$ cat config.mk
export PLATFORM = asap7
export DESIGN_NAME = jump_address_flat
export DESIGN_NICKNAME = d
export VERILOG_FILES = /design/src/rtl/jump_address_if.sv /design/src/rtl/jump_address.sv /design/src/flat_wrapper.sv
export SDC_FILE = /design/constraint.sdc
export NUM_CORES = 1
export LEC_CHECK = 0
export ABC_AREA = 1
export CAP_MARGIN = 20
export CORE_ASPECT_RATIO = 0.75
export CORE_MARGIN = 1.5
export CORE_UTILIZATION = 50
export CORNER = WC
export DETAILED_ROUTE_END_ITERATION = 6
export DONT_BUFFER_PORTS = 1
export GPL_ROUTABILITY_DRIVEN = 0
export PLACE_DENSITY = 0.68
export SETUP_SLACK_MARGIN = 15.0
export SKIP_CTS_REPAIR_TIMING = 1
export SYNTH_ARGS = -nofsm -noshare
export SYNTH_HDL_FRONTEND = slang
export SYNTH_SLANG_ARGS = --single-unit
export TNS_END_PERCENT = 50
$ cat constraint.sdc
# times in ps, capacitances in fF
create_clock -name clk -period 250 [get_ports clk]
set_input_delay 12.5 -clock clk [delete_from_list [all_inputs] [get_ports clk]]
set_output_delay 12.5 -clock clk [all_outputs]
set_load 1 [all_outputs]
$ cat src/rtl/jump_address_if.sv
// Decode-to-PC-mux jump bundle.
// master: decode drives request fields; slave: jump_address drives results.
interface jump_address_if;
  logic [31:0] PCplus4;
  logic [25:0] JumpField;
  logic [31:0] JumpReg;
  logic [1:0]  JumpType;
  logic        in_valid;
  logic [31:0] JumpAddr;
  logic [31:0] target_q;
  logic [31:0] link_q;
  logic        taken_q;
  logic        link_we_q;
  logic        misalign_q;
  logic        out_valid;

  modport master (
    output PCplus4, JumpField, JumpReg,
    output JumpType, in_valid,
    input  JumpAddr, target_q, link_q,
    input  taken_q, link_we_q,
    input  misalign_q, out_valid
  );

  modport slave (
    input  PCplus4, JumpField, JumpReg,
    input  JumpType, in_valid,
    output JumpAddr, target_q, link_q,
    output taken_q, link_we_q,
    output misalign_q, out_valid
  );
endinterface

$ cat src/rtl/jump_address.sv
// Jump-target generator: comb J target, registered redirect.
// Ports: clk, rst (sync high), bus (jump_address_if.slave).
module jump_address (
  input logic         clk,
  input logic         rst,
  jump_address_if.slave bus
);

  localparam logic [1:0] JT_NONE = 2'b00;
  localparam logic [1:0] JT_J    = 2'b01;
  localparam logic [1:0] JT_JAL  = 2'b10;
  localparam logic [1:0] JT_JR   = 2'b11;

  logic [31:0] jaddr;
  logic [31:0] target_d;
  logic [31:0] link_d;
  logic        taken_d;
  logic        link_we_d;
  logic        misalign_d;

  // Region bits come straight from PC+4; no adder.
  assign jaddr = {bus.PCplus4[31:28],
                  bus.JumpField, 2'b00};
  assign bus.JumpAddr = jaddr;

  always_comb begin
    target_d   = 32'h0;
    link_d     = 32'h0;
    taken_d    = 1'b0;
    link_we_d  = 1'b0;
    misalign_d = 1'b0;
    if (bus.in_valid) begin
      unique case (bus.JumpType)
        JT_NONE: target_d = bus.PCplus4;
        JT_J: begin
          target_d = jaddr;
          taken_d  = 1'b1;
        end
        JT_JAL: begin
          target_d  = jaddr;
          taken_d   = 1'b1;
          link_d    = bus.PCplus4;
          link_we_d = 1'b1;
        end
        JT_JR: begin
          target_d   = bus.JumpReg;
          taken_d    = 1'b1;
          misalign_d = |bus.JumpReg[1:0];
        end
        default: target_d = bus.PCplus4;
      endcase
    end
  end

  always_ff @(posedge clk) begin
    if (rst) begin
      bus.target_q   <= 32'h0;
      bus.link_q     <= 32'h0;
      bus.taken_q    <= 1'b0;
      bus.link_we_q  <= 1'b0;
      bus.misalign_q <= 1'b0;
      bus.out_valid  <= 1'b0;
    end else begin
      bus.target_q   <= target_d;
      bus.link_q     <= link_d;
      bus.taken_q    <= taken_d;
      bus.link_we_q  <= link_we_d;
      bus.misalign_q <= misalign_d;
      bus.out_valid  <= bus.in_valid;
    end
  end

endmodule

$ cat src/flat_wrapper.sv
// flat-port wrapper written by rule: the top's interface ports become plain ports
module jump_address_flat 
  (clk, rst, bus_PCplus4, bus_JumpField, bus_JumpReg, bus_JumpType, bus_in_valid, bus_JumpAddr, bus_target_q, bus_link_q, bus_taken_q, bus_link_we_q, bus_misalign_q, bus_out_valid);
  jump_address_if bus_i ();
  input logic clk;
  input logic rst;
  input wire logic [$bits(bus_i.PCplus4)-1:0] bus_PCplus4;
  input wire logic [$bits(bus_i.JumpField)-1:0] bus_JumpField;
  input wire logic [$bits(bus_i.JumpReg)-1:0] bus_JumpReg;
  input wire logic [$bits(bus_i.JumpType)-1:0] bus_JumpType;
  input wire logic [$bits(bus_i.in_valid)-1:0] bus_in_valid;
  output wire logic [$bits(bus_i.JumpAddr)-1:0] bus_JumpAddr;
  output wire logic [$bits(bus_i.target_q)-1:0] bus_target_q;
  output wire logic [$bits(bus_i.link_q)-1:0] bus_link_q;
  output wire logic [$bits(bus_i.taken_q)-1:0] bus_taken_q;
  output wire logic [$bits(bus_i.link_we_q)-1:0] bus_link_we_q;
  output wire logic [$bits(bus_i.misalign_q)-1:0] bus_misalign_q;
  output wire logic [$bits(bus_i.out_valid)-1:0] bus_out_valid;
  assign bus_i.PCplus4 = bus_PCplus4;
  assign bus_i.JumpField = bus_JumpField;
  assign bus_i.JumpReg = bus_JumpReg;
  assign bus_i.JumpType = bus_JumpType;
  assign bus_i.in_valid = bus_in_valid;
  assign bus_JumpAddr = bus_i.JumpAddr;
  assign bus_target_q = bus_i.target_q;
  assign bus_link_q = bus_i.link_q;
  assign bus_taken_q = bus_i.taken_q;
  assign bus_link_we_q = bus_i.link_we_q;
  assign bus_misalign_q = bus_i.misalign_q;
  assign bus_out_valid = bus_i.out_valid;
  jump_address u_core (.clk(clk), .rst(rst), .bus(bus_i));
endmodule
# Yosys cells after proc, flatten, opt, wreduce, memory -nomap -nowiden

Index checks and enable logic that the tools add are counted.

Register bits: 68
Output and inout port bits: 100
Word-level logic and storage cells: 22
Input bits: 95

Equality and inequality tests: 3
Muxes and demuxes: 3
Reduce and logical (&&, ||, !) cells: 7
Bitwise operators: 3

Operators with widths:

| cell                                          | number |
|---|---|
| case mux 32 bit (3 select lines)              | 1 |
| OR reduction 3 bit                            | 3 |
| OR reduction 2 bit                            | 3 |
| == test 2 bit, second input constant          | 2 |
| inverter 1 bit                                | 3 |
| == test 2 x 1 -> 1 bit, second input constant | 1 |
| logical NOT 2 bit                             | 1 |
| 2-to-1 mux 1 bit                              | 2 |

# Longest topological paths before layout

Gate-level depths: netlist (run 1).

Word-level depth: 3
Depth in mapped cells: 6
Depth with buffers taken out: 4

# Least setup slack after synthesis (run 1)

Ideal clock, no wire load.

Path kind: in2reg
Start point: input bus_JumpType[0]
End point: register, netlist name u_core.bus.target_q[10]
Setup time: 29.9 ps
Buffers on the path: 2
Data required time: 220.1 ps
Setup slack: 22.7 ps
Arrival: 197.4 ps
Cell stages on the path: 5
Cell sequence: BUFx3 > XOR2x2 > BUFx6f > NAND2x1 > AOI21x1

Cells in the longest elaborated chain, start to end: 3

RTL lines:

| what                                                           | line               | text |
|---|---|---|
| from (decl)                                                    | flat_wrapper.sv:10 | `input wire logic [$bits(bus_i.JumpType)-1:0] bus_JumpType;` |
| == test 2 x 1 -> 1 bit / == test 2 bit (equally long branches) | jump_address.sv:33 | `unique case (bus.JumpType)` |
| OR reduction 2 bit (no source line)                            | -                  |  |
| case mux 32 bit (3 select lines) *                             | jump_address.sv:33 |  |

Mark *: on every way between the ends. The rest lies on a longest branch, timed or not.
A chain may end at the register's enable or synchronous reset.

# Worst setup path in the final report (run 1)

Start point: register, netlist name u_core.bus.link_q[19]
End point: output bus_link_q[19]

RTL lines:

| what      | line               | text |
|---|---|---|
| to (decl) | flat_wrapper.sv:14 | `output wire logic [$bits(bus_i.link_q)-1:0] bus_link_q;` |

No word-level cell between the ends.

==> results of run 1 <==
-- per-stage QoR --
| step | std cells | cell area, um2 | util [%] | power [mW] | setup slack [ps] |
|---|---|---|---|---|---|
| 6_report | 573 | 58.6 | 60.9 | 0.634 | 35.7 |
| 5_1_grt | 573 | 58.6 | 60.9 | 0.649 | 23.8 |
| 4_1_cts | 470 | 51.1 | 53.1 | 0.616 | 32.6 |
| 3_5_place_dp | 454 | 48.1 | 49.9 | 0.336 | 35.8 |
| 3_3_place_gp | 454 | 48.1 | 49.9 | 0.335 | 40.4 |
| 2_1_floorplan | 439 | 49.9 | - | 0.347 | 22.7 |
-- power groups by stage --
stage          clock network, mW  logic [mW]  registers, mW
3_5_place_dp                   0      0.0607          0.275
2_1_floorplan                  0      0.0724          0.275
4_1_cts                    0.289      0.0609          0.265
6_report                   0.288      0.0806          0.266
3_3_place_gp                   0      0.0601          0.275
5_1_grt                    0.298      0.0856          0.266
-- how the worst max path moves through the flow --
stage	startpoint	to	slack, ps	cells past startpoint
floorplan	bus_JumpType[0]	u_core.bus.target_q[10]	23	5
global placement	bus_in_valid	u_core.bus.link_q[2]	40	4
detailed placement	bus_in_valid	u_core.bus.link_q[28]	36	4
CTS	u_core.bus.link_q[19]	bus_link_q[19]	33	1
global route	u_core.bus.link_q[19]	bus_link_q[19]	24	1
finish	u_core.bus.link_q[19]	bus_link_q[19]	36	1
-- cell usage after synthesis --
cell | count | area, um2
INVx1 | 127 | 5.55
INVx2 | 2 | 0.117
AND4x1 | 32 | 3.27
NOR3x1 | 26 | 4.17
OA21x2 | 2 | 0.204
TIELOx1 | 1 | 0.0437
AOI211x1 | 1 | 0.175
XOR2x2 | 1 | 0.160
BUFx3 | 5 | 0.437
AND3x1 | 1 | 0.0875
BUFx6f | 5 | 0.729
NAND2x2 | 1 | 0.146
BUFx2 | 44 | 3.21
AND2x2 | 2 | 0.175
BUFx4 | 1 | 0.102
AOI21x1 | 30 | 3.50
BUFx4f | 2 | 0.233
OAI21x1 | 4 | 0.467
NOR2x1 | 57 | 4.99
NAND2x1 | 26 | 2.27
DFFHQNx1 | 68 | 19.8
-- metal layers --
metal  up-vias  GRT usage (%)
M1        1393              -
M2        1687           14.9
M3         273           12.6
M4         119           6.22
M5           0           4.06
M6           0              0
M7           -              0
-- area by class of cell --
| type | instances | area (um2) |
|---|---|---|
| tie cells | 2 | 0.0875 |
| inverters | 129 | 5.67 |
| clock inverters | 1 | 0.0729 |
| multi-input cells | 183 | 19.6 |
| repair buffers | 113 | 8.57 |
| flip-flops and latches | 68 | 19.8 |
| clock buffers | 15 | 2.95 |
| fillers | 505 | 37.7 |
| well taps | 62 | 1.81 |
-- registers in the layout, indices dropped and copies added, names as in the netlist --
register and cells:
u_core.bus.link_q 32, u_core.bus.link_we_q 1, u_core.bus.misalign_q 1, u_core.bus.out_valid 1, u_core.bus.taken_q 1, u_core.bus.target_q 32
-- cell families after synthesis --
logic type / Yosys count / synth area share (%)
simple gates: 145 / 30.3
compound gates: 37 / 8.71
xor+xnor: 1 / 0.322
buf+inv: 186 / 20.8
other cells: 1 / 0.0877
flops: 68 / 39.8
==> results.txt, run 1 <==
Syn_area_per_cell = 0.114 um2
Post-synth cell types = 21
Total grt overflow = 0
Startpoint types = flip-flop
Worst-path fanout max = 1
Status = finished with violations
Hold Crit Start = bus_JumpField[25]
Headroom to the max-slew limit = 45.5%
RSZ-0062 raised after global routing = false
Final min period = 214 ps
Worst path bufs/invs = 1
Pleak = 676 nW
TritonCTS clock tree = built
Top Ports = 195
CTS max path bufs = 2
Maximum vdd ir drop = 3.30 mV
Worst hold slack = -73.5 ps
Flop pwr share = 41.9%
Share of cells above drive strength 1 = 26.8%
Chip width = 14.5 um
Crit-path cells = INVx1
Combinational power share = 12.7%
Drt first pass iters = 3
TritonCTS buffer count = 9
Max-Cap Viols = 0
Crit path capture type = output pin
Nets = 601
Die area = 169 um2
Clk pwr share = 45.4%
Final hold viol count = 68
Fmax = 4670 MHz
Sw Pwr = 143 uW
CP peak stage delay = 87 ps
FP Rows = 31
Final setup fails = 0
Switching Share = 22.5%
N_diodes = 0
Hold path endpoint = u_core.bus.target_q[27]
Top routing layer in use = M5
CORE AREA = 96.3 um2
IO Port Bufs = 0
Vias after detailed routing = 3472
Largest net degree at the start of global routing = 63
Synth Warn # = 1
Most frequent cells in the layout = INVx1 (127), BUFx2 (107), DFFHQNx1 (68), NOR2x1 (57), AND4x1 (32)
Tcrit/Tclk final = 85.7%
M4 wire length = 160 um
Setup TNS = 0 ps
Worst Hold Class = input port to flip-flop
WP data arrival = 202 ps
Data required time of the critical path = 238 ps
Critical-path top delay cell = DFFHQNx1
Max-slew violations = 0
# DRC = 0
DRT iter0 DRCs = 38
M3 wire len = 489 um
Netlist Area Pre-Place = 49.9 um2
First-pass GRT wire length = 1580 um
Cells after Synth = 438
Drt wl/cell = 1.99 um
Sequential area share after synthesis = 39.8%
Hold Path Stages = 2
PD cells = 10800 mW/mm2
Crit Path Category = flip-flop to output pin
Failing checks = hold timing
CP top delay family = flip-flops
Clock sinks = 68
CTS root buf = BUFx4
M2 WL = 408 um
P_int = 490 uW
Drt via density = 6.06
Slew @ Worst Pin = 174 ps
Vias in the first global route = 2999
Number of synthesized register bits = 68
Routed WL = 1140 um
Post-route ant nets = 0
Initial Util = 51.8%
Die H = 11.6 um
GR Util All Layers = 7.57%
Commonest non-fill, non-tap cell in the layout = INVx1
H-tree depth = 3
Detailed placer's ending HPWL = 821 um
Area grow syn2layout = 17.5%
Reg clk slew, reported paths = 37 ps
(Power assumes the default switching activity.)
==> run 2, diff against run 1 <==
--- a/config.mk
+++ b/config.mk
@@ -7,8 +7,6 @@
 export LEC_CHECK = 0
 export ABC_AREA = 1
 export CAP_MARGIN = 20
-export CORE_ASPECT_RATIO = 0.75
-export CORE_MARGIN = 1.5
 export CORE_UTILIZATION = 50
 export CORNER = WC
 export DETAILED_ROUTE_END_ITERATION = 6
==> run 2 against run 1 <==
Net effect:
- the flow still finishes with violations (hold timing)
- fmax decreased by 2.0%
- largest cell class unchanged
- combinational power increased by 4.6%
- final cell count increased by 0.87%
- sequential power about the same
- first-iteration DRC count decreased by 5.3%
- via count decreased by 1.4%
- critical endpoint is now bus_link_q[0]
==> results.txt, run 2 (synthesized netlist as in run 1, its figures left out) <==
Status = finished with violations
Failing checks = hold timing
Footprint of the multi-input gates = 19.6 um2 (unchanged)
Routed WL = 1020 um (-11%)
Area grow syn2layout = 14.9%
Setup TNS = 0 ps (unchanged)
Tcrit/Tclk final = 87.5% (+1.8 points)
Crit path capture type = output pin
Worst hold slack = -85.1 ps (-11.7 ps)
Biggest regs = u_core.bus.link_q x32, u_core.bus.target_q x32
Switching Share = 27.1% (+4.6 points)
Fmax = 4570 MHz (-2.0%)
CTS max path bufs = 2 (unchanged)
First-pass GRT wire length = 1430 um (-9.0%)
Critical-path top delay cell = DFFHQNx1
Crit Path Category = flip-flop to output pin
Drt wl/cell = 1.76 um (-12%)
FP Rows = 36 (+16%)
Commonest non-fill, non-tap cell in the layout = INVx1
Die area = 144 um2 (-15%)
TritonCTS clock tree = built
Reg clk slew, reported paths = 53 ps (+17 ps)
CP peak stage delay = 88 ps (+2 ps)
Max-Cap Viols = 0 (unchanged)
Die H = 12.0 um (+2.9%)
H-tree depth = 3 (unchanged)
Clock sinks = 68 (unchanged)
GR Util All Layers = 7.90% (+0.33 points)
Total grt overflow = 0 (unchanged)
RSZ-0062 raised after global routing = true
Data required time of the critical path = 238 ps (about the same)
CP top delay family = flip-flops
Post-route ant nets = 0 (unchanged)
Pleak = 631 nW (-6.6%)
Hold Path Stages = 2 (unchanged)
Drt first pass iters = 4 (+1)
Flop pwr share = 51.3% (+9.4 points)
IO Port Bufs = 0 (unchanged)
Layout Utilization = 59.3% (-1.6 points)
Critical path depth in cells = 1 (unchanged)
# DRC = 0 (unchanged)
Vias in the first global route = 2974 (-0.83%)
Worst path bufs/invs = 1 (unchanged)
Sequential Area = 19.8 um2 (unchanged)
Top Ports = 195 (unchanged)
DRT iter0 DRCs = 36 (-5.3%)
Headroom to the max-slew limit = 45.5% (about the same)
Crit-path cells = INVx1
Layout fillers = 480 (-5.0%)
Slew @ Worst Pin = 174 ps (+0.0995 ps)
Final setup fails = 0 (unchanged)
Placed insts = 461 (+1.5%)
Initial Util = 51.6% (-0.16 points)
Final min period = 219 ps (+4.39 ps)
Max-slew violations = 0 (unchanged)
P_int = 375 uW (-24%)
CORE AREA = 96.6 um2 (+0.32%)
TritonCTS buffer count = 9 (unchanged)
Worst-path fanout max = 1 (unchanged)
Chip width = 12.0 um (-18%)
Final hold viol count = 66 (-2.9%)
Maximum vdd ir drop = 3.67 mV (+11%)
Startpoint types = flip-flop
Detailed placer's ending HPWL = 701 um (-15%)
Worst Hold Class = input port to flip-flop
Drt via density = 5.92 (-2.3%)
Share of cells above drive strength 1 = 26.1% (-0.72 points)
Vias after detailed routing = 3422 (-1.4%)
Final non-filler cell total = 578 (+0.87%)
Nets = 596 (-0.83%)
CTS root buf = BUFx2
Combinational power share = 16.4% (+3.7 points)
N_diodes = 0 (unchanged)
Most frequent cells in the layout = INVx1 (127), BUFx2 (110), DFFHQNx1 (68), NOR2x1 (57), AND4x1 (32)
Largest net degree at the start of global routing = 63 (unchanged)
Sw Pwr = 140 uW (-2.0%)
Power, Total = 515 uW (-19%)
Clk pwr share = 32.3% (-13 points)
PD cells = 9000 mW/mm2 (-17%)
WP data arrival = 206 ps (+4 ps)
## run 2: worst paths after layout
path	startpoint	endpoint	slack, ps
max	u_core.bus.link_q[0]	bus_link_q[0]	31
min	bus_JumpReg[30]	u_core.bus.target_q[30]	-85
## run 2: layer usage
metal | track usage, % | wire length (um) | vias up
M1 | - | - | 1383
M2 | 14.9 | 352 | 1640
M3 | 13.8 | 458 | 270
M4 | 5.35 | 126 | 129
M5 | 5.33 | 77 | 0
M6 | 0 | 0 | 0
M7 | 0 | 0 | -
## run 2: layout make-up
class	instances	area share, %
tap	72	3.67
clock inverter	2	0.255
sequential	68	34.6
clock buffer	14	2.55
multi-input combinational	183	34.2
tie	2	0.153
timing repair buffer	108	14.6
inverter	129	9.90
## run 2: power by group through the flow
| stage | clock [mW] | sequential (mW) | combinational [mW] |
|---|---|---|---|
| finish | 0.167 | 0.265 | 0.0843 |
| global route | 0.176 | 0.265 | 0.0895 |
| CTS | 0.168 | 0.264 | 0.0595 |
| detailed placement | 0 | 0.275 | 0.0594 |
| global placement | 0 | 0.275 | 0.0586 |
| floorplan | 0 | 0.275 | 0.0724 |
## run 2: per-stage QoR
stage	hold WS (ps)	setup slack (ps)	cell area, um2
6_report	-85.1	31.3	57.3
4_1_cts	-95.7	25.8	49.8
2_1_floorplan	18.4	22.7	49.9
5_1_grt	-94.9	12.8	57.3
3_5_place_dp	18.8	38.4	48.2
3_3_place_gp	18.6	42.9	48.2
==> run 3, diff against run 2 <==
--- a/config.mk
+++ b/config.mk
@@ -5,7 +5,6 @@
 export SDC_FILE = /design/constraint.sdc
 export NUM_CORES = 1
 export LEC_CHECK = 0
-export ABC_AREA = 1
 export CAP_MARGIN = 20
 export CORE_UTILIZATION = 50
 export CORNER = WC
==> run 3 against run 2 <==
Net effect:
- the run still ends with hold timing unresolved
- critical path type unchanged
- largest cell class unchanged
- fmax fell by 1.1%
- routed wire length fell by 5.2%
- global-route usage fell by 0.18 points
- synthesized cell count fell by 13%
==> results.txt, run 3 <==
Post-route ant nets = 0 (unchanged)
Clk pwr share = 39.4% (+7.1 points)
Netlist Area Pre-Place = 45.2 um2 (-9.4%)
Global-route layer with the greatest usage = M3
N_diodes = 0 (unchanged)
GR Util All Layers = 7.72% (-0.18 points)
Syn_area_per_cell = 0.119 um2 (+4.5%)
Max-slew violations = 0 (unchanged)
Crit-path cells = INVx1
Vias in the first global route = 2724 (-8.4%)
M3 GRT Util = 13.6% (-0.20 points)
Detailed placer's ending HPWL = 661 um (-5.6%)
M2 WL = 281 um (-20%)
Fmax = 4520 MHz (-1.1%)
Number of synthesized register bits = 68 (unchanged)
Worst Hold Class = input port to flip-flop
Failing checks = hold timing
Setup TNS = 0 ps (unchanged)
Worst hold slack = -56.6 ps (+28.5 ps)
TritonCTS buffer count = 9 (unchanged)
Drt via density = 6.17 (+4.2%)
Top cell type's share of synthesized area = 43.9% (+4.1 points)
Pleak = 711 nW (+13%)
Commonest non-fill, non-tap cell in the layout = BUFx2
Vias after detailed routing = 3209 (-6.2%)
Synth Warn # = 1 (unchanged)
Data required time of the critical path = 238 ps (about the same)
CTS max path bufs = 2 (unchanged)
M2 Track Usage GR = 13.4% (-1.6 points)
Worst-path fanout max = 1 (unchanged)
Sequential area share after synthesis = 43.9% (+4.1 points)
Post-Layout Inst Area = 53.3 um2 (-6.9%)
M3 wire len = 436 um (-4.8%)
Final min period = 221 ps (+2.42 ps)
First-pass GRT wire length = 1300 um (-9.7%)
Most numerous cell in the Yosys netlist = AND2x2
Synth async-reset ratio = 0% (unchanged)
Final hold viol count = 63 (-4.5%)
Dominant cell type by area after synthesis = DFFHQNx1
Initial Util = 52.1% (+0.47 points)
TritonCTS clock tree = built
CP peak stage delay = 89 ps (about the same)
RSZ-0062 raised after global routing = false
Startpoint types = flip-flop
Max-Cap Viols = 0 (unchanged)
Combinational power share = 13.3% (-3.1 points)
Sw Pwr = 120 uW (-14%)
Crit path capture type = output pin
Worst path bufs/invs = 1 (unchanged)
M4 usage = 6.55% (+1.2 points)
Routed WL = 962 um (-5.2%)
Drt wl/cell = 1.85 um (+5.3%)
Chip width = 11.5 um (-4.0%)
Maximum vdd ir drop = 4.78 mV (+30%)
Status = finished with violations
Power, Total = 559 uW (+8.6%)
Tcrit/Tclk final = 88.4% (+0.97 points)
M4 wire length = 153 um (+21%)
Die H = 11.5 um (-4.0%)
Reg clk slew, reported paths = 55 ps (about the same)
IO Port Bufs = 0 (unchanged)
H-tree depth = 3 (unchanged)
Slew @ Worst Pin = 138 ps (-36.1 ps)
Clock sinks = 68 (unchanged)
Placed instance area = 43.5 um2 (-9.7%)
PD cells = 10500 mW/mm2 (+17%)
Layout Utilization = 61.5% (+2.2 points)
Total grt overflow = 0 (unchanged)
Nets = 543 (-8.9%)
# DRC = 0 (unchanged)
CP top delay family = flip-flops
WP data arrival = 209 ps (+2 ps)
Most frequent cells in the layout = BUFx2 (113), AND2x2 (92), INVx1 (70), DFFHQNx1 (68), AO21x1 (56)
FP Rows = 34 (-5.6%)
Area grow syn2layout = 18.0%
Die area = 132 um2 (-7.8%)
DRT iter0 DRCs = 64 (+78%)
Cells after Synth = 380 (-13%)
CORE AREA = 86.8 um2 (-10%)
P_int = 438 uW (+17%)
Largest net degree at the start of global routing = 62 (-1.6%)
Switching Share = 21.5% (-5.6 points)
Drt first pass iters = 4 (unchanged)
CTS root buf = BUFx2
Crit Path Category = flip-flop to output pin
Post-synth cell types = 18 (-14%)
Dominant synthesized flop cell = DFFHQNx1
Share of cells above drive strength 1 = 53.3% (+27 points)
Flop pwr share = 47.3% (-4.0 points)
Synth area leaders = DFFHQNx1 (44%), AND2x2 (18%), AO21x1 (11%), BUFx2 (7.3%), INVx1 (6.8%)
Final setup fails = 0 (unchanged)
Top Ports = 195 (unchanged)
Critical-path top delay cell = DFFHQNx1
Headroom to the max-slew limit = 56.8% (+11 points)
Biggest regs = u_core.bus.link_q x32, u_core.bus.target_q x32
Top cells by count, synth = AND2x2 (92), INVx1 (70), DFFHQNx1 (68)
## run 3: power by group through the flow
| stage | logic [mW] | registers [mW] | clock network [mW] |
|---|---|---|---|
| floorplan | 0.0598 | 0.275 | 0 |
| global placement | 0.0505 | 0.275 | 0 |
| detailed placement | 0.0511 | 0.275 | 0 |
| CTS | 0.0512 | 0.265 | 0.221 |
| global route | 0.0782 | 0.265 | 0.230 |
| finish | 0.0743 | 0.265 | 0.221 |
## run 3: worst paths after layout
path                             startpoint                      end  depth (start not counted)
worst max-delay path  u_core.bus.link_q[20]           bus_link_q[20]                          1
worst min-delay path      bus_JumpField[16]  u_core.bus.target_q[18]                          2
## run 3: per-stage QoR
step           hold slack, ps  worst slack [ps]  std cells
4_1_cts                 -90.7              30.5        417
6_report                -56.6              28.9        520
2_1_floorplan            23.4              38.1        381
3_5_place_dp             23.8              27.2        402
5_1_grt                 -68.1              13.0        520
3_3_place_gp             23.6              29.8        402
## run 3: metal layers
metal | part of all wire (%) | up-vias
M1 | - | 1274
M2 | 29 | 1531
M6 | 0 | 0
M5 | 9.4 | 0
M3 | 45 | 276
M4 | 16 | 128
M7 | 0 | -
## run 3: layout make-up
cell class,instances,area (um2)
Clock buffer,15,2.22
Fill cell,465,33.4
Inverter,71,3.15
Multi-Input combinational cell,187,18.0
Sequential cell,68,19.8
Tap cell,68,1.98
Tie cell,2,0.0875
Timing Repair Buffer,109,8.09
## run 3: logic make-up (layout without fill, tap and decap cells)
| family | Yosys count | after routing | share of synthesized area (%) |
|---|---|---|---|
| buf+inv | 124 | 195 | 16.3 |
| flops | 68 | 68 | 43.9 |
| other cells | 1 | 2 | 0.0968 |
| simple gates | 101 | 101 | 19.6 |
| compound gates | 86 | 86 | 20.1 |
